### src/rtl/glitch_pulse_gen_pkg.sv
// Shared encodings and config field widths for the glitch pulse generator.
package glitch_pkg;

    localparam int DELAY_W   = 16;
    localparam int WIDTH_W   = 8;
    localparam int COUNT_W   = 8;
    localparam int SPACING_W = 16;

    localparam logic [1:0] ST_IDLE  = 2'd0;
    localparam logic [1:0] ST_DELAY = 2'd1;
    localparam logic [1:0] ST_PULSE = 2'd2;
    localparam logic [1:0] ST_SPACE = 2'd3;

    typedef enum logic [1:0] {
        IDLE  = ST_IDLE,
        DELAY = ST_DELAY,
        PULSE = ST_PULSE,
        SPACE = ST_SPACE
    } state_t;

endpackage

### src/rtl/glitch_pulse_gen_if.sv
// Config/trigger inputs and status outputs of the glitch pulse generator.
interface glitch_pulse_gen_if;
    import glitch_pkg::*;

    // No valid/ready: config is sampled only on an accepted trigger rise; done_o is a one-cycle strobe.
    logic                 trigger_i;
    logic                 pulse_en;
    logic [DELAY_W-1:0]   delay_i;
    logic [WIDTH_W-1:0]   width_i;
    logic [COUNT_W-1:0]   num_pulses_i;
    logic [SPACING_W-1:0] pulse_spacing_i;
    logic                 glitch_o;
    logic                 busy_o;
    logic                 done_o;

    modport master (
        output trigger_i, pulse_en, delay_i, width_i, num_pulses_i, pulse_spacing_i,
        input  glitch_o, busy_o, done_o
    );

    modport slave (
        input  trigger_i, pulse_en, delay_i, width_i, num_pulses_i, pulse_spacing_i,
        output glitch_o, busy_o, done_o
    );

endinterface

### src/rtl/glitch_pulse_gen_sync_rise_detect.sv
// Multi-flop synchroniser for an asynchronous input followed by a rising-edge detector.
module sync_rise_detect #(
    parameter int SYNC_STAGES = 2
) (
    input  logic clk,
    input  logic rst_n,
    input  logic async_i,
    output logic rise_o
);

    logic [SYNC_STAGES-1:0] sync_q;
    logic                   prev_q;

    always_ff @(posedge clk) begin
        if (!rst_n) begin
            sync_q <= '0;
            prev_q <= 1'b0;
        end else begin
            sync_q <= {sync_q[SYNC_STAGES-2:0], async_i};
            prev_q <= sync_q[SYNC_STAGES-1];
        end
    end

    assign rise_o = sync_q[SYNC_STAGES-1] & ~prev_q;

endmodule

### src/rtl/glitch_pulse_gen.sv
// Trigger-armed glitch pulse train generator: delay, then num pulses of width with spacing gaps.
module glitch_pulse_gen
    import glitch_pkg::*;
#(
    parameter int SYNC_STAGES = 2
) (
    input  logic                     clk,
    input  logic                     rst_n,
    glitch_pulse_gen_if.slave        bus,
    output state_t                   state
);

    logic rise;

    sync_rise_detect #(.SYNC_STAGES(SYNC_STAGES)) u_sync (
        .clk     (clk),
        .rst_n   (rst_n),
        .async_i (bus.trigger_i),
        .rise_o  (rise)
    );

    state_t               state_q, state_d;
    logic [15:0]          cnt_q, cnt_d;
    logic [COUNT_W-1:0]   left_q, left_d;
    logic [DELAY_W-1:0]   delay_q, delay_d;
    logic [WIDTH_W-1:0]   width_q, width_d;
    logic [SPACING_W-1:0] spacing_q, spacing_d;
    logic                 glitch_q, glitch_d;
    logic                 busy_q, busy_d;
    logic                 done_q, done_d;

    always_ff @(posedge clk) begin
        if (!rst_n) begin
            state_q   <= IDLE;
            cnt_q     <= '0;
            left_q    <= '0;
            delay_q   <= '0;
            width_q   <= '0;
            spacing_q <= '0;
            glitch_q  <= 1'b0;
            busy_q    <= 1'b0;
            done_q    <= 1'b0;
        end else begin
            state_q   <= state_d;
            cnt_q     <= cnt_d;
            left_q    <= left_d;
            delay_q   <= delay_d;
            width_q   <= width_d;
            spacing_q <= spacing_d;
            glitch_q  <= glitch_d;
            busy_q    <= busy_d;
            done_q    <= done_d;
        end
    end

    // cnt counts cycles already spent in the current phase, including the entry cycle.
    always_comb begin
        state_d   = state_q;
        cnt_d     = cnt_q;
        left_d    = left_q;
        delay_d   = delay_q;
        width_d   = width_q;
        spacing_d = spacing_q;
        glitch_d  = glitch_q;
        busy_d    = busy_q;
        done_d    = 1'b0;

        case (state_q)
            IDLE: begin
                if (rise && bus.pulse_en) begin
                    delay_d   = bus.delay_i;
                    width_d   = bus.width_i;
                    left_d    = bus.num_pulses_i;
                    spacing_d = bus.pulse_spacing_i;
                    if (bus.width_i == '0 || bus.num_pulses_i == '0) begin
                        done_d = 1'b1;
                    end else begin
                        busy_d = 1'b1;
                        cnt_d  = 16'd1;
                        if (bus.delay_i == '0) begin
                            state_d  = PULSE;
                            glitch_d = 1'b1;
                        end else begin
                            state_d = DELAY;
                        end
                    end
                end
            end
            DELAY: begin
                if (cnt_q == delay_q) begin
                    state_d  = PULSE;
                    glitch_d = 1'b1;
                    cnt_d    = 16'd1;
                end else begin
                    cnt_d = cnt_q + 16'd1;
                end
            end
            PULSE: begin
                if (cnt_q == {8'd0, width_q}) begin
                    cnt_d  = 16'd1;
                    left_d = left_q - 8'd1;
                    if (left_q == 8'd1) begin
                        state_d  = IDLE;
                        glitch_d = 1'b0;
                        busy_d   = 1'b0;
                        done_d   = 1'b1;
                        cnt_d    = '0;
                    end else if (spacing_q != '0) begin
                        state_d  = SPACE;
                        glitch_d = 1'b0;
                    end else begin
                        glitch_d = 1'b1;
                    end
                end else begin
                    cnt_d = cnt_q + 16'd1;
                end
            end
            SPACE: begin
                if (cnt_q == spacing_q) begin
                    state_d  = PULSE;
                    glitch_d = 1'b1;
                    cnt_d    = 16'd1;
                end else begin
                    cnt_d = cnt_q + 16'd1;
                end
            end
            default: state_d = IDLE;
        endcase

        // Disarming mid-sequence aborts silently, without a done strobe.
        if (state_q != IDLE && !bus.pulse_en) begin
            state_d  = IDLE;
            glitch_d = 1'b0;
            busy_d   = 1'b0;
            done_d   = 1'b0;
            cnt_d    = '0;
            left_d   = '0;
        end
    end

    assign bus.glitch_o = glitch_q;
    assign bus.busy_o   = busy_q;
    assign bus.done_o   = done_q;
    assign state        = state_q;

endmodule

### src/flat_wrapper.sv
// flat-port wrapper written by rule: the top's interface ports become plain ports
module glitch_pulse_gen_flat import glitch_pkg::*;
#(
    parameter int SYNC_STAGES = 2
)
  (clk, rst_n, state, bus_trigger_i, bus_pulse_en, bus_delay_i, bus_width_i, bus_num_pulses_i, bus_pulse_spacing_i, bus_glitch_o, bus_busy_o, bus_done_o);
  glitch_pulse_gen_if bus_i ();
  input  logic clk;
  input  logic rst_n;
  output state_t state;
  input wire logic [$bits(bus_i.trigger_i)-1:0] bus_trigger_i;
  input wire logic [$bits(bus_i.pulse_en)-1:0] bus_pulse_en;
  input wire logic [$bits(bus_i.delay_i)-1:0] bus_delay_i;
  input wire logic [$bits(bus_i.width_i)-1:0] bus_width_i;
  input wire logic [$bits(bus_i.num_pulses_i)-1:0] bus_num_pulses_i;
  input wire logic [$bits(bus_i.pulse_spacing_i)-1:0] bus_pulse_spacing_i;
  output wire logic [$bits(bus_i.glitch_o)-1:0] bus_glitch_o;
  output wire logic [$bits(bus_i.busy_o)-1:0] bus_busy_o;
  output wire logic [$bits(bus_i.done_o)-1:0] bus_done_o;
  assign bus_i.trigger_i = bus_trigger_i;
  assign bus_i.pulse_en = bus_pulse_en;
  assign bus_i.delay_i = bus_delay_i;
  assign bus_i.width_i = bus_width_i;
  assign bus_i.num_pulses_i = bus_num_pulses_i;
  assign bus_i.pulse_spacing_i = bus_pulse_spacing_i;
  assign bus_glitch_o = bus_i.glitch_o;
  assign bus_busy_o = bus_i.busy_o;
  assign bus_done_o = bus_i.done_o;
  glitch_pulse_gen #(.SYNC_STAGES(SYNC_STAGES)) u_core (.clk(clk), .rst_n(rst_n), .bus(bus_i), .state(state));
endmodule
### config.mk
export PLATFORM = asap7
export DESIGN_NAME = glitch_pulse_gen_flat
export DESIGN_NICKNAME = d
export VERILOG_FILES = /design/src/rtl/glitch_pulse_gen_pkg.sv /design/src/rtl/glitch_pulse_gen_if.sv /design/src/rtl/glitch_pulse_gen_sync_rise_detect.sv /design/src/rtl/glitch_pulse_gen.sv /design/src/flat_wrapper.sv
export SDC_FILE = /design/constraint.sdc
export NUM_CORES = 1
export LEC_CHECK = 0
export ABC_AREA = 1
export BUFFER_PORTS_ARGS = -buffer_cell BUFx4_ASAP7_75t_R
export CAP_MARGIN = 20
export CORE_UTILIZATION = 54
export CORNER = TC
export CTS_CLUSTER_DIAMETER = 20
export DETAILED_ROUTE_END_ITERATION = 8
export HOLD_SLACK_MARGIN = 6.0
export MAX_ROUTING_LAYER = M5
export PLACE_DENSITY = 0.83
export SYNTH_ARGS = -nofsm -noshare
export SYNTH_HDL_FRONTEND = slang
export SYNTH_SLANG_ARGS = --single-unit
export TNS_END_PERCENT = 10
### constraint.sdc
# times in ps, capacitances in fF
create_clock -name clk -period 260 [get_ports clk]
set_input_delay 13 -clock clk [delete_from_list [all_inputs] [get_ports clk]]
set_output_delay 13 -clock clk [all_outputs]
set_load 5 [all_outputs]
### asap7_excerpts/config.mk
# Excerpt of asap7/config.mk
# The design's config.mk overrides what is set with ?=.
export DONT_USE_CELLS          = *x1p*_ASAP7* *xp*_ASAP7*
export DONT_USE_CELLS          += SDF* ICG*
export IO_PLACER_H             ?= M4
export IO_PLACER_V             ?= M5
export MIN_ROUTING_LAYER       ?= M2
export MIN_CLK_ROUTING_LAYER   ?= M4
export MAX_ROUTING_LAYER       ?= M7
### asap7_excerpts/tech.lef
# Excerpt of asap7/lef/asap7_tech_1x_201209.lef
LAYER M1
  TYPE ROUTING ;
  DIRECTION VERTICAL ;
  PITCH 0.036 ;
  WIDTH 0.018 ;
END M1
LAYER M2
  TYPE ROUTING ;
  DIRECTION HORIZONTAL ;
  WIDTH 0.018 ;
  PITCH 0.045 0.036 ;
END M2
LAYER M3
  TYPE ROUTING ;
  DIRECTION VERTICAL ;
  PITCH 0.036 ;
  WIDTH 0.018 ;
END M3
LAYER M4
  TYPE ROUTING ;
  DIRECTION HORIZONTAL ;
  PITCH 0.048 ;
  WIDTH 0.024 ;
END M4
LAYER M5
  TYPE ROUTING ;
  DIRECTION VERTICAL ;
  PITCH 0.048 ;
  WIDTH 0.024 ;
END M5
LAYER M6
  TYPE ROUTING ;
  DIRECTION HORIZONTAL ;
  PITCH 0.064 ;
  WIDTH 0.032 ;
END M6
LAYER M7
  TYPE ROUTING ;
  DIRECTION VERTICAL ;
  PITCH 0.064 ;
  WIDTH 0.032 ;
  TYPE ROUTING ;
  DIRECTION VERTICAL ;
END M7
# Excerpt of asap7/lef/asap7sc7p5t_28_R_1x_220121a.lef
SITE asap7sc7p5t
  CLASS CORE ;
  SIZE 0.054 BY 0.270 ;
END asap7sc7p5t
### asap7_excerpts/setRC.tcl
# Excerpt of asap7/setRC.tcl
# Resistance in kohm and capacitance in fF, per um of wire. Final timing uses extracted values instead.
set_layer_rc -layer M2 -resistance 4.62311E-02 -capacitance 1.84542E-01
set_layer_rc -layer M3 -resistance 3.63251E-02 -capacitance 1.53955E-01
set_layer_rc -layer M4 -resistance 2.03083E-02 -capacitance 1.89434E-01
set_layer_rc -layer M5 -resistance 1.93005E-02 -capacitance 1.71593E-01
set_layer_rc -layer M6 -resistance 1.18619E-02 -capacitance 1.76146E-01
set_layer_rc -layer M7 -resistance 1.25311E-02 -capacitance 1.47030E-01
set_wire_rc -signal -resistance 3.23151E-02 -capacitance 1.73323E-01
set_wire_rc -clock -resistance 5.13971E-02 -capacitance 1.44549E-01
### asap7_excerpts/cells.lib
/* Parts of the Liberty data used for synthesis and timing (excerpt, values as in the source).
   Cells: for some kinds of gate, the type with the most instances after synthesis of the first run.
   It also covers part of the worst setup path after synthesis of the first run. Some of that path's
   arcs have their delay table, in full. All files have the units and conditions of the first.
   Everything else is left out. */
/* asap7/lib/NLDM/asap7sc7p5t_AO_RVT_TT_nldm_211120.lib.gz */
library (asap7sc7p5t_AO_RVT_TT_nldm_211120) {
  delay_model : table_lookup;
  capacitive_load_unit (1,ff);
  leakage_power_unit : "1pW";
  time_unit : "1ps";
  voltage_unit : "1V";
  nom_temperature : 25;
  nom_voltage : 0.7;
  operating_conditions (PVT_0P7V_25C) {
    process : 1;
    temperature : 25;
    voltage : 0.7;
  }
  lu_table_template (delay_template_7x7_x1) {
    variable_1 : input_net_transition;
    variable_2 : total_output_net_capacitance;
  }
  cell (AOI21x1_ASAP7_75t_R) {
    area : 0.11664;
    leakage_power () {
      value : 126.959;
    }
    pin (Y) {
      direction : output;
      function : "(!A1 * !B) + (!A2 * !B)";
      max_capacitance : 23.04;
      timing () {
        related_pin : "A2";
        timing_sense : negative_unate;
        timing_type : combinational;
        cell_rise (delay_template_7x7_x1) {
          index_1 ("5, 10, 20, 40, 80, 160, 320");
          index_2 ("0.36, 0.72, 1.44, 2.88, 5.76, 11.52, 23.04");
          values ( \
            "8.81627, 10.2534, 13.0825, 18.6841, 29.846, 52.1161, 96.6249", \
            "10.205, 11.6247, 14.4887, 20.0967, 31.2791, 53.5571, 98.0454", \
            "12.4691, 14.1163, 17.1697, 22.8172, 33.9947, 56.2696, 100.784", \
            "15.6743, 17.6764, 21.3561, 27.8388, 39.3208, 61.6117, 106.311", \
            "20.0445, 22.7222, 27.3163, 35.4464, 48.9634, 72.4076, 117.14", \
            "26.1347, 29.6034, 35.6474, 46.218, 63.007, 91.2883, 138.723", \
            "35.3782, 39.8761, 47.9934, 61.3944, 83.2175, 118.549, 175.997" \
          );
        }
      }
    }
    pin (A1) {
      direction : input;
      capacitance : 1.11252;
    }
    pin (A2) {
      direction : input;
      capacitance : 0.963289;
    }
    pin (B) {
      direction : input;
      capacitance : 1.13437;
    }
  }
}
/* asap7/lib/NLDM/asap7sc7p5t_OA_RVT_TT_nldm_211120.lib.gz */
library (asap7sc7p5t_OA_RVT_TT_nldm_211120) {
  cell (OA21x2_ASAP7_75t_R) {
    area : 0.10206;
    leakage_power () {
      value : 177.822;
    }
    pin (Y) {
      direction : output;
      function : "(A1 * B) + (A2 * B)";
      max_capacitance : 92.16;
    }
    pin (A1) {
      direction : input;
      capacitance : 0.554684;
    }
    pin (A2) {
      direction : input;
      capacitance : 0.584891;
    }
    pin (B) {
      direction : input;
      capacitance : 0.572654;
    }
  }
}
/* asap7/lib/NLDM/asap7sc7p5t_SEQ_RVT_TT_nldm_220123.lib */
library (asap7sc7p5t_SEQ_RVT_TT_nldm_220123) {
  cell (DFFHQNx1_ASAP7_75t_R) {
    area : 0.2916;
    leakage_power () {
      value : 229.737;
    }
    pin (QN) {
      direction : output;
      function : "IQN";
      max_capacitance : 46.08;
    }
    pin (CLK) {
      direction : input;
      capacitance : 0.474736;
    }
    pin (D) {
      direction : input;
      capacitance : 0.558822;
    }
    ff (IQN,IQNN) {
      clocked_on : "CLK";
      next_state : "!D";
    }
  }
}
/* asap7/lib/NLDM/asap7sc7p5t_SIMPLE_RVT_TT_nldm_211120.lib.gz */
library (asap7sc7p5t_SIMPLE_RVT_TT_nldm_211120) {
  lu_table_template (delay_template_7x7_x1) {
    variable_1 : input_net_transition;
    variable_2 : total_output_net_capacitance;
  }
  cell (NAND2x1_ASAP7_75t_R) {
    area : 0.08748;
    pin (Y) {
      direction : output;
      function : "(!A) + (!B)";
      max_capacitance : 46.08;
      timing () {
        related_pin : "B";
        timing_sense : negative_unate;
        timing_type : combinational;
        cell_rise (delay_template_7x7_x1) {
          index_1 ("5, 10, 20, 40, 80, 160, 320");
          index_2 ("0.72, 1.44, 2.88, 5.76, 11.52, 23.04, 46.08");
          values ( \
            "8.419, 11.4826, 17.3441, 28.825, 51.5979, 97.0323, 187.847", \
            "10.162, 13.1686, 19.0423, 30.5922, 53.3917, 98.8044, 189.635", \
            "13.3084, 16.7799, 22.6515, 34.1504, 57.0868, 102.469, 193.251", \
            "17.7759, 22.5123, 29.8862, 41.8162, 64.6018, 110.272, 200.694", \
            "24.1527, 30.6965, 40.686, 55.8825, 79.3889, 124.63, 215.237", \
            "33.4962, 42.2914, 56.0224, 77.1194, 108.249, 155.287, 246.146", \
            "47.5216, 58.9688, 78.0247, 106.629, 149.89, 212.137, 307.112" \
          );
        }
      }
    }
    pin (A) {
      direction : input;
      capacitance : 0.990183;
    }
    pin (B) {
      direction : input;
      capacitance : 0.990331;
    }
  }
  cell (NOR2x1_ASAP7_75t_R) {
    area : 0.08748;
    leakage_power () {
      value : 82.0628;
    }
    pin (Y) {
      direction : output;
      function : "(!A * !B)";
      max_capacitance : 46.08;
      timing () {
        related_pin : "A";
        timing_sense : negative_unate;
        timing_type : combinational;
        cell_fall (delay_template_7x7_x1) {
          index_1 ("5, 10, 20, 40, 80, 160, 320");
          index_2 ("0.72, 1.44, 2.88, 5.76, 11.52, 23.04, 46.08");
          values ( \
            "8.83461, 11.2902, 16.0554, 25.5098, 44.2262, 81.657, 156.35", \
            "10.4794, 12.9493, 17.715, 27.2421, 45.9406, 83.2895, 157.99", \
            "13.661, 16.4268, 21.2972, 30.6636, 49.3392, 86.7716, 161.498", \
            "18.1092, 21.9899, 28.065, 37.7846, 56.781, 93.8669, 168.34", \
            "24.4864, 29.4085, 37.7984, 50.833, 71.2877, 108.57, 182.611", \
            "33.0952, 39.8485, 51.2644, 69.1063, 96.1583, 137.733, 211.773", \
            "45.3213, 54.3711, 69.6452, 93.8672, 130.264, 186.34, 269.013" \
          );
        }
      }
    }
    pin (A) {
      direction : input;
      capacitance : 1.00136;
    }
    pin (B) {
      direction : input;
      capacitance : 1.01718;
    }
  }
}
**Cells and area after synthesis of the first run, for the excerpt's cell types**

Instances and area:

| cell type | count | area of all instances (µm²) |
|---|---|---|
| AOI21x1 | 73 | 8.515 |
| DFFHQNx1 | 72 | 20.995 |
| OA21x2 | 47 | 4.797 |
| NOR2x1 | 46 | 4.024 |
| NAND2x1 | 43 | 3.762 |
| types not in the excerpt (29) | 217 | 24.538 |
| total | 498 | 66.631 |

**Worst setup path after synthesis of the first run, arc by arc**

OpenSTA, ideal clock, no wires.

- Kind: reg-to-reg
- Launch clock arrival: 0.0 ps

Arc by arc:

| cell type | pins | edges | input transition (ps) | fanout | load capacitance (fF) | cell delay (ps) |
|---|---|---|---|---|---|---|
| DFFHQNx1 | CLK to QN | rise to fall | 0.0 | 5 | 4.47 | 64.1 |
| XOR2x2 | B to Y | fall to rise | 45.0 | 1 | 0.96 | 43.4 |
| NOR2x1 | A to Y | rise to fall | 11.4 | 1 | 0.99 | 11.9 |
| NAND2x1 | B to Y | fall to rise | 12.8 | 1 | 0.96 | 12.1 |
| NOR2x1 | A to Y | rise to fall | 16.5 | 1 | 0.96 | 13.4 |
| AOI21x1 | A2 to Y | fall to rise | 13.7 | 3 | 4.29 | 26.6 |
| NOR3x1 | B to Y | rise to fall | 44.0 | 4 | 4.43 | 36.3 |
| AO21x1 | A1 to Y | fall to fall | 42.2 | 1 | 1.20 | 32.4 |
| BUFx6f | A to Y | fall to fall | 13.8 | 5 | 10.22 | 24.2 |
| NOR2x2 | B to Y | fall to rise | 16.3 | 1 | 0.56 | 9.4 |

- Arrival time: 273.8 ps
- Required time: 240.0 ps
- Setup slack: -33.8 ps

==> results.py, run 1 <==
metrics = {
    "die": {
        "std_cell_rows": 40,
        "core-area_sq_um": 120,
        "start_util_pct": 55.7,
        "ios": 57,
        "die_w_um": 13.1,
        "die_y_um": 13.1,
        "dieArea_sq_um": 172,
    },
    "global_routing": {
        "grt_pass1_wl_um": 2350,
        "grt_use_m2_pct": 22.3,
        "track_usage_pct": 14.3,
        "m4_usage_pct": 2.06,
        "grt_max_degree": 43,
        "grt_pass1_vias": 5145,
        "globalRoutem3Util_pct": 24.2,
        "top_usage_layer": "M3",
        "grt-ovfl-total": 0,
    },
    "cts": {
        "cts_max_level": 3,
        "cts_tree": "done",
        "clock_sinks": 72,
        "clk_latency_ps": 65,
        "cts.clk_slew.worst_paths_ps": 26,
        "cts-root-buf": "BUFx4",
        "clock_path_buffers": 2,
        "cts_buffers": 9,
    },
    "placed_design": {
        "io_buffers": 56,
        "gp_congestion": 0.609,
        "dpl_cell_area_sq_um": 80.8,
        "place_hpwl_um": 1010,
        "post-place-ws_ps": -30.6,
        "dp_cells": 702,
    },
    "setup_path": {
        "cp_num_buf_inv": 1,
        "cp-end-kind": "flip-flop",
        "critical_path_class": "flip-flop to flip-flop",
        "worst_path_max_delay_cell": "DFFHQNx1",
        "critical_path.max_stage_delay_ps": 74,
        "cp.arrival_ps": 349,
        "required_ps": 310,
        "crit_fanout": 7,
        "critPathTopFamily": "simple AND/OR/NAND/NOR gates",
        "worstPathCellList": "XOR2x2, NOR2x1, NAND2x1, NOR2x1, AOI21x1, NOR2x2, NAND2x2, BUFx6f, NAND2x1, AOI21x1",
        "critPathLaunchType": "flip-flop",
    },
    "logic_synthesis": {
        "yosysTopAreaCellShare_pct": 31.5,
        "dominantRegCellSynth": "DFFHQNx1",
        "synthCells": 498,
        "ys_types": 34,
        "synth.most_common_cell": "AOI21x1",
        "synth_top_area_cell": "DFFHQNx1",
        "yosysWarnings": 1,
        "avgSynthCellArea_sq_um": 0.134,
        "async_flop_share_pct": 0,
        "synth_seq_area_share_pct": 31.5,
        "syn-num-nets": 550,
        "synth_common_cells": "AOI21x1, DFFHQNx1, OA21x2, NOR2x1, NAND2x1",
        "syn_area_sq_um": 66.6,
        "synth_area_leaders": "DFFHQNx1, AOI21x1, OA21x2",
        "synth_seq_cells": 72,
    },
    "final_layout": {
        "antenna_cells": 0,
        "utilization_pct": 75.2,
        "drive_gt1_share_pct": 53.5,
        "num-fill-cells": 524,
        "final_nets": 781,
        "finalNonFillerCells": 814,
        "area_growth_pct": 34.9,
        "fin_area_sq_um": 89.9,
    },
    "sta": {
        "skew_ps": 5.08,
        "finalMaxSlewViolations": 0,
        "tightest_slew_ps": 132,
        "min_period_over_period_pct": 115,
        "whs_ps": 10.0,
        "rsz0062_at_grt": "true",
        "setup_slack_ps": -38.8,
        "post-route-min-period_ps": 299,
        "slew_headroom_pct": 58.8,
        "clock.fmax_ghz": 3.35,
        "setup_viol": 28,
        "fin_tns_setup_ps": -825,
        "hold_viol": 0,
    },
    "drt": {
        "drc": 0,
        "wl_per_cell_um": 1.79,
        "drt_iter0_drc": 70,
        "viasPerCell": 6.29,
        "vias": 5122,
        "drtAntennaViolNets": 0,
        "drtPass1Iterations": 4,
        "routed_wl_um": 1460,
    },
    "power_and_ir_drop": {
        "powerDensity_mw_per_mm2": 10800,
        "ir_worst_vdd_mv": 6.89,
        "report.power.total_mw": 0.967,
        "power_leakage_nw": 97.2,
    },
    "worst_hold_path": {
        "min_path_type": "input port to flip-flop",
    },
    "run_status": {
        "outcome": "finished with violations",
        "violations": "negative setup slack",
    },
    "run": {
        "cap_violations": 0,
    },
}
## cell families (layout without fill, tap and decap cells)
| logic type | after synthesis | in the layout | synth area share (%) |
|---|---|---|---|
| DFF | 72 | 72 | 31.5 |
| buffers and inverters | 63 | 299 | 7.18 |
| AOI/OAI and AO/OA | 145 | 145 | 24.0 |
| and+or+nand+nor | 166 | 166 | 24.4 |
| xor gates and xnor gates | 52 | 52 | 12.9 |
## worst min-delay path, cell delays in order
cell	delay, ps
BUFx2	15
BUFx4	24
BUFx2	18
OA21x2	22
## layout by cell type, fill, tap and decap left out, types with 6 or more instances in the layout
cell and instances:
AND2x2 14, AND3x1 16, AND4x1 6, AO21x1 13, AOI21x1 73, BUFx2 92, BUFx3 87, BUFx4 65
BUFx6f 14, DFFHQNx1 69, INVx1 27, NAND2x1 41, NAND2x2 6, NAND3x1 6, NOR2x1 46, NOR2x2 10
OA21x2 47, OAI21x1 9, OR2x2 6, OR4x1 10, XNOR2x2 9, XOR2x1 16, XOR2x2 25
## state kept, by name, indices dropped and copies added, names as in the netlist
register	flops
u_core.left_q	8
u_core.u_sync.prev_q	1
u_core.state	2
u_core.bus.done_o	1
u_core.spacing_q	16
u_core.u_sync.sync_q	2
u_core.cnt_q	16
u_core.bus.busy_o	1
u_core.bus.glitch_o	1
u_core.delay_q	16
u_core.width_q	8
## metal layers
layer / routed length, um / up-vias
M7: 0 / -
M5: 76 / 0
M4: 98 / 55
M1: - / 2080
M3: 774 / 244
M2: 505 / 2743
M6: 0 / 0
## cell type report
cell class | instances | area [sq um] | area share [%]
Clock buffer | 13 | 1.56 | 1.74
Clock inverter | 3 | 0.248 | 0.276
Inverter | 34 | 1.65 | 1.83
Multi-Input combinational cell | 363 | 41.0 | 45.6
Sequential cell | 72 | 21.0 | 23.4
Tap cell | 80 | 2.33 | 2.60
Timing Repair Buffer | 249 | 22.1 | 24.6
## power by group
part / leakage, nW / total, mW / switching, mW / internal, mW
clock network: 2.24 / 0.237 / 0.123 / 0.114
registers: 16.0 / 0.372 / 0.0161 / 0.355
logic: 78.9 / 0.358 / 0.177 / 0.181
## repair_timing
item,in CTS,in global routing
endpoints found under the hold margin,47,0
setup buffers,2,2
setup endpoints to repair,28,29
hold buffers,92,0
pin swaps,19,3
resized for setup,6,1
## path summary, 6_finish.rpt
path                                 from  slack, ps  cells past startpoint                      end
setup / recovery         u_core.cnt_q[15]        -39                     10          u_core.cnt_q[6]
hold / removal     bus_pulse_spacing_i[1]         10                      4      u_core.spacing_q[1]
setup reg to reg         u_core.cnt_q[15]        -39                     10          u_core.cnt_q[6]
hold reg to reg   u_core.u_sync.sync_q[0]         48                      1  u_core.u_sync.sync_q[1]
Note: power is estimated with default switching activity, not from simulation.
==> run 2: changes to the inputs <==
--- a/config.mk
+++ b/config.mk
@@ -5,16 +5,15 @@
 export SDC_FILE = /design/constraint.sdc
 export NUM_CORES = 1
 export LEC_CHECK = 0
-export ABC_AREA = 1
 export BUFFER_PORTS_ARGS = -buffer_cell BUFx4_ASAP7_75t_R
 export CAP_MARGIN = 20
-export CORE_UTILIZATION = 54
+export CORE_UTILIZATION = 53
 export CORNER = TC
 export CTS_CLUSTER_DIAMETER = 20
 export DETAILED_ROUTE_END_ITERATION = 8
 export HOLD_SLACK_MARGIN = 6.0
 export MAX_ROUTING_LAYER = M5
-export PLACE_DENSITY = 0.83
+export PLACE_DENSITY = 0.82
 export SYNTH_ARGS = -nofsm -noshare
 export SYNTH_HDL_FRONTEND = slang
 export SYNTH_SLANG_ARGS = --single-unit
==> results.py, run 2 <==
metrics = {
    "power_and_ir_drop": {
        "internal_power_mw": 0.550,
        "report.power.total_mw": 0.773,
        "p_sw_share_pct": 28.9,
        "powerDensity_mw_per_mm2": 9290,
        "pwr-share-clk_pct": 28.7,
        "ir_worst_vdd_mv": 7.35,
        "p_seq_share_pct": 45.3,
        "power_leakage_nw": 92.9,
        "power_frac_comb_pct": 26.1,
        "switching_power_mw": 0.223,
    },
    "logic_synthesis": {
        "yosysTopAreaCellShare_pct": 36.8,
        "ys_types": 33,
        "yosysWarnings": 1,
        "synth_common_cells": "DFFHQNx1, NAND2x1, OA211x2, XOR2x2, BUFx2",
        "synthCells": 402,
        "synth_seq_cells": 72,
        "synth_area_leaders": "DFFHQNx1, XOR2x2, OA211x2",
        "synth_seq_area_share_pct": 36.8,
        "syn_area_sq_um": 57.1,
        "async_flop_share_pct": 0,
        "avgSynthCellArea_sq_um": 0.142,
        "synth_top_area_cell": "DFFHQNx1",
        "syn-num-nets": 454,
        "dominantRegCellSynth": "DFFHQNx1",
        "synth.most_common_cell": "DFFHQNx1",
    },
    "global_routing": {
        "grt_pass1_vias": 4895,
        "grt-ovfl-total": 0,
        "grt_pass1_wl_um": 2430,
        "grt_max_degree": 41,
        "track_usage_pct": 16.8,
    },
    "setup_path": {
        "worst-r2r-setup-slack_ps": -68,
        "rr_endpoint": "u_core.cnt_q[14]",
        "crit_fanout": 4,
        "crit_path_end": "u_core.cnt_q[14]",
        "required_ps": 317,
        "cp.arrival_ps": 385,
        "cp-end-kind": "flip-flop",
        "critical_path_class": "flip-flop to flip-flop",
        "rr_startpoint": "u_core.cnt_q[2]",
        "reg2reg_depth": 7,
        "critPathLaunchType": "flip-flop",
        "cp-startpoint": "u_core.cnt_q[2]",
    },
    "cts": {
        "cts_tree": "done",
        "clock_sinks": 72,
        "cts_buffers": 9,
        "cts-root-buf": "BUFx2",
        "cts_max_level": 3,
        "clock_path_buffers": 2,
        "cts.clk_slew.worst_paths_ps": 43,
        "clk_latency_ps": 72,
    },
    "drt": {
        "drc": 0,
        "vias": 5329,
        "m3WireLength_um": 989,
        "drt-m2-wl_um": 540,
        "viasPerCell": 7.21,
        "drtPass1Iterations": 4,
        "wl_m4_um": 178,
        "drtAntennaViolNets": 0,
        "wl_per_cell_um": 2.45,
        "top_layer": "M5",
        "drt_iter0_drc": 112,
        "routed_wl_um": 1810,
    },
    "placed_design": {
        "post-place-ws_ps": -52.8,
        "gp_congestion": 0.620,
        "dp_cells": 610,
        "dpl_cell_area_sq_um": 72.9,
        "place_hpwl_um": 989,
        "io_buffers": 56,
    },
    "final_layout": {
        "finalNonFillerCells": 739,
        "drive_gt1_share_pct": 64.1,
        "layout_common_cells": "BUFx2, BUFx3, DFFHQNx1, NAND2x1, BUFx4",
        "fin_area_sq_um": 83.2,
        "antenna_cells": 0,
        "area_growth_pct": 45.6,
        "largestRegisters": "u_core.cnt_q (16), u_core.delay_q (16), u_core.spacing_q (16)",
        "final_common_cell": "BUFx2",
        "final_nets": 711,
        "num-fill-cells": 355,
    },
    "die": {
        "ios": 57,
        "die_w_um": 12.4,
        "dieArea_sq_um": 153,
        "die_y_um": 12.4,
        "core-area_sq_um": 106,
        "std_cell_rows": 38,
        "start_util_pct": 54.0,
    },
    "sta": {
        "min_period_over_period_pct": 126,
        "skew_ps": 9.00,
        "hold_viol": 0,
        "setup_slack_ps": -68.0,
        "clock.fmax_ghz": 3.05,
        "post-route-min-period_ps": 328,
        "setup_viol": 29,
        "slew_headroom_pct": 71.6,
        "finalMaxSlewViolations": 0,
        "tightest_slew_ps": 90.8,
        "rsz0062_at_grt": "true",
    },
    "run_status": {
        "outcome": "finished with violations",
        "violations": "negative setup slack",
    },
    "run": {
        "cap_violations": 0,
    },
    "worst_hold_path": {
        "min_path_type": "input port to flip-flop",
    },
}
run 2: cell count changes after synthesis, sizes merged, moves of 5 or more:
| cell | delta |
|---|---|
| OR4 | +8 |
| OR5 | +8 |
| OR3 | +9 |
| INV | -26 |
| OA21 | -39 |
| XNOR2 | -10 |
| NAND2 | +13 |
| OA31 | +5 |
| OA211 | +48 |
| NOR2 | -51 |
| NAND3 | -5 |
| AOI21 | -69 |
| AND3 | +5 |
run 2: cell type report:
cell class              instances  area, sq um  area share (%)
repair buffers                277         24.6            29.5
inverters                       8        0.394           0.473
clock buffers                  12         1.28            1.54
well taps                      76         2.22            2.66
multi-input cells             291         33.4            40.2
flip-flops and latches         72         21.0            25.3
clock inverters                 3        0.277           0.333
run 2: cells by family (layout without fill, tap and decap cells):
family / count (synthesis) / in the layout / share of synthesized area, %
and+or+nand+nor: 149 / 149 / 24.3
AOI/OAI and AO/OA: 96 / 96 / 20.9
DFF: 72 / 72 / 36.8
xor gates and xnor gates: 46 / 46 / 12.9
buffers and inverters: 39 / 300 / 5.13
run 2: how the worst min path moves through the flow:
stage	from	to	slack, ps	depth (start not counted)
floorplan	bus_trigger_i	u_core.u_sync.sync_q[0]	19	1
global placement	bus_trigger_i	u_core.u_sync.sync_q[0]	44	2
detailed placement	bus_trigger_i	u_core.u_sync.sync_q[0]	44	2
CTS	bus_num_pulses_i[4]	u_core.left_q[4]	6	5
global route	bus_pulse_spacing_i[5]	u_core.spacing_q[5]	3	4
finish	bus_pulse_spacing_i[7]	u_core.spacing_q[7]	9	4
run 2: per-layer routing:
layer | global-route usage, % | vias up
M5 | 4.76 | 0
M4 | 3.32 | 87
M7 | - | -
M3 | 29.0 | 459
M2 | 25.2 | 2827
M1 | - | 1956
M6 | - | 0
run 2: repair_timing:
action,CTS,global route
pin swaps,19,13
setup endpoints to repair,29,68
hold buffers,94,16
endpoints found under the hold margin,51,18
setup buffers,3,1
gates resized for setup,0,6
run 2: power by group through the flow:
stage          registers, mW  logic [mW]  clock network (mW)
2_1_floorplan          0.364      0.0991                   0
3_5_place_dp           0.364       0.163                   0
6_report               0.350       0.201               0.222
5_1_grt                0.350       0.206               0.231
3_3_place_gp           0.364       0.161                   0
4_1_cts                0.349       0.187               0.214
run 2: critical path, cell delays in order (launching register included):
cell and delay (ps):
DFFHQNx1 78, OR4x1 50, OR3x1 36, OR5x1 50, BUFx3 24, OR3x1 33
NAND2x1 15, AND3x1 26
run 2: through the flow:
step,hold WS (ps),TNS (ps),utilization [%]
after global placement,43.6,-1061,68.9
after CTS,6.23,-1267,77.1
after global routing,3.04,-1633,78.6
after detailed placement,43.7,-1210,68.9
final,8.60,-1577,78.6
after floorplan,19.0,-911,-
==> run 3: changes to the inputs <==
--- a/config.mk
+++ b/config.mk
@@ -7,13 +7,13 @@
 export LEC_CHECK = 0
 export BUFFER_PORTS_ARGS = -buffer_cell BUFx4_ASAP7_75t_R
 export CAP_MARGIN = 20
-export CORE_UTILIZATION = 53
+export CORE_UTILIZATION = 30
 export CORNER = TC
 export CTS_CLUSTER_DIAMETER = 20
 export DETAILED_ROUTE_END_ITERATION = 8
 export HOLD_SLACK_MARGIN = 6.0
 export MAX_ROUTING_LAYER = M5
-export PLACE_DENSITY = 0.82
+export PLACE_DENSITY = 0.54
 export SYNTH_ARGS = -nofsm -noshare
 export SYNTH_HDL_FRONTEND = slang
 export SYNTH_SLANG_ARGS = --single-unit
==> results.py, run 3 (same netlist as run 2, synthesis figures left out) <==
metrics = {
    "die": {
        "die_y_um": 15.8,
        "core-area_sq_um": 186,
        "start_util_pct": 30.7,
        "dieArea_sq_um": 250,
        "die_w_um": 15.8,
        "ios": 57,
        "std_cell_rows": 50,
    },
    "sta": {
        "hold_viol": 0,
        "clock.fmax_ghz": 3.28,
        "setup_slack_ps": -44.5,
        "skew_ps": 4.64,
        "setup_viol": 29,
        "rsz0062_at_grt": "true",
        "tightest_slew_ps": 67.2,
        "slew_headroom_pct": 79.0,
        "min_period_over_period_pct": 117,
        "post-route-min-period_ps": 304,
        "finalMaxSlewViolations": 0,
    },
    "drt": {
        "drc": 0,
        "drt_iter0_drc": 68,
        "routed_wl_um": 1340,
        "wl_m4_um": 56,
        "top_layer": "M5",
        "m3WireLength_um": 670,
        "drtAntennaViolNets": 0,
        "wl_per_cell_um": 1.79,
        "drtPass1Iterations": 4,
        "vias": 4607,
        "drt-m2-wl_um": 563,
        "viasPerCell": 6.15,
    },
    "setup_path": {
        "cp-end-kind": "flip-flop",
        "critPathTopFamily": "simple AND/OR/NAND/NOR gates",
        "worst-r2r-setup-slack_ps": -44,
        "critical_path_class": "flip-flop to flip-flop",
        "critPathLaunchType": "flip-flop",
        "critical_path.max_stage_delay_ps": 67,
        "rr_endpoint": "u_core.cnt_q[3]",
        "reg2reg_depth": 7,
        "worstPathCellList": "XOR2x2, OR4x1, OR5x1, OA211x2, OA31x2, BUFx6f, AND2x2",
        "worst_path_max_delay_cell": "DFFHQNx1",
        "rr_startpoint": "u_core.cnt_q[5]",
        "cp_num_buf_inv": 1,
        "required_ps": 320,
        "cp.arrival_ps": 365,
        "crit_fanout": 8,
    },
    "final_layout": {
        "largestRegisters": "u_core.cnt_q (16), u_core.delay_q (16), u_core.spacing_q (16)",
        "layout_common_cells": "BUFx3, BUFx2, DFFHQNx1, BUFx4, NAND2x1",
        "drive_gt1_share_pct": 63.3,
        "final_common_cell": "BUFx3",
        "num-fill-cells": 899,
        "final_nets": 696,
        "area_growth_pct": 45.5,
        "finalNonFillerCells": 749,
        "antenna_cells": 0,
    },
    "run": {
        "cap_violations": 0,
    },
    "power_and_ir_drop": {
        "switching_power_mw": 0.205,
        "internal_power_mw": 0.620,
        "p_seq_share_pct": 42.5,
        "p_sw_share_pct": 24.8,
        "power_frac_comb_pct": 23.0,
        "pwr-share-clk_pct": 34.5,
        "powerDensity_mw_per_mm2": 9930,
        "power_leakage_nw": 92.0,
        "report.power.total_mw": 0.825,
        "ir_worst_vdd_mv": 3.79,
    },
    "global_routing": {
        "grt_pass1_wl_um": 2140,
        "grt-ovfl-total": 0,
        "grt_pass1_vias": 4600,
        "track_usage_pct": 8.78,
        "grt_max_degree": 32,
    },
    "run_status": {
        "violations": "negative setup slack",
        "outcome": "finished with violations",
    },
    "cts": {
        "cts_tree": "done",
        "cts.clk_slew.worst_paths_ps": 24,
        "clock_sinks": 72,
        "clk_latency_ps": 65,
        "cts_buffers": 9,
        "cts_max_level": 3,
        "cts-root-buf": "BUFx4",
        "clock_path_buffers": 2,
    },
    "placed_design": {
        "dp_cells": 637,
        "post-place-ws_ps": -50.7,
        "io_buffers": 56,
        "gp_congestion": 0.599,
        "place_hpwl_um": 1040,
    },
    "worst_hold_path": {
        "min_delay_path_depth": 2,
        "worstHoldStart": "rst_n",
        "min_path_type": "input port to flip-flop",
        "min_to": "u_core.delay_q[11]",
    },
}
[run 3: cell types whose count changed in the layout (fill, tap and decap cells not counted), moves of 2 or more]
cell / before / now
BUFx2: 120 / 89
BUFx3: 92 / 107
BUFx6f: 19 / 9
BUFx4: 56 / 65
BUFx4f: 1 / 4
INVx5: 2 / 0
[run 3: per-layer routing]
metal  track usage (%)  vias to the layer above
M7                   -                        -
M6                   -                        0
M5                2.15                        0
M4                1.53                       47
M3                14.0                      161
M2                15.0                     2472
M1                   -                     1927
[run 3: timing repair]
| action | 4_1_cts | 5_1_grt |
|---|---|---|
| pin swaps | 23 | 7 |
| resized for setup | 3 | 4 |
| endpoints found under the setup margin | 30 | 56 |
| hold buffers | 89 | 0 |
| setup buffers | 4 | 3 |
| hold endpoints to repair | 46 | 0 |
[run 3: worst reg2reg max path, stage delays in order, from the launching register on]
cell and delay (ps):
DFFHQNx1 67, XOR2x2 33, OR4x1 37, OR5x1 44, OA211x2 40, OA31x2 33
BUFx6f 24, AND2x2 22
[run 3: layout make-up]
class	count	area [sq um]	share of cell area, %
Clock buffer	14	2.14	2.58
Clock inverter	2	0.146	0.176
Inverter	8	0.379	0.456
Multi-Input combinational cell	291	33.5	40.3
Sequential cell	72	21.0	25.3
Tap cell	100	2.92	3.51
Timing Repair Buffer	262	23.0	27.7
[run 3: through the flow]
stage	util (%)	hold WS (ps)	area [sq um]	TNS [ps]
final	44.7	10.7	83.1	-1015
after global routing	44.7	7.67	83.1	-1227
after CTS	44.4	7.24	82.6	-1048
after detailed placement	39.4	43.7	73.3	-1172
after global placement	39.4	43.6	73.3	-1130
after floorplan	-	19.0	57.3	-911
[run 3: power by group through the flow]
stage	registers (mW)	logic, mW	clock network (mW)
3_5_place_dp	0.365	0.165	0
2_1_floorplan	0.364	0.0991	0
4_1_cts	0.351	0.188	0.286
3_3_place_gp	0.365	0.164	0
6_report	0.351	0.190	0.284
5_1_grt	0.351	0.197	0.297
[run 3: how the worst max path moves through the flow]
stage,startpoint,to,slack [ps],cells past startpoint
6_report,u_core.cnt_q[5],u_core.cnt_q[3],-44,7
5_1_grt,u_core.cnt_q[2],u_core.left_q[4],-50,8
4_1_cts,u_core.cnt_q[2],u_core.cnt_q[15],-49,6
3_5_place_dp,u_core.cnt_q[2],u_core.cnt_q[15],-51,6
3_3_place_gp,u_core.cnt_q[5],u_core.cnt_q[15],-49,6
2_1_floorplan,u_core.cnt_q[0],u_core.cnt_q[15],-75,7
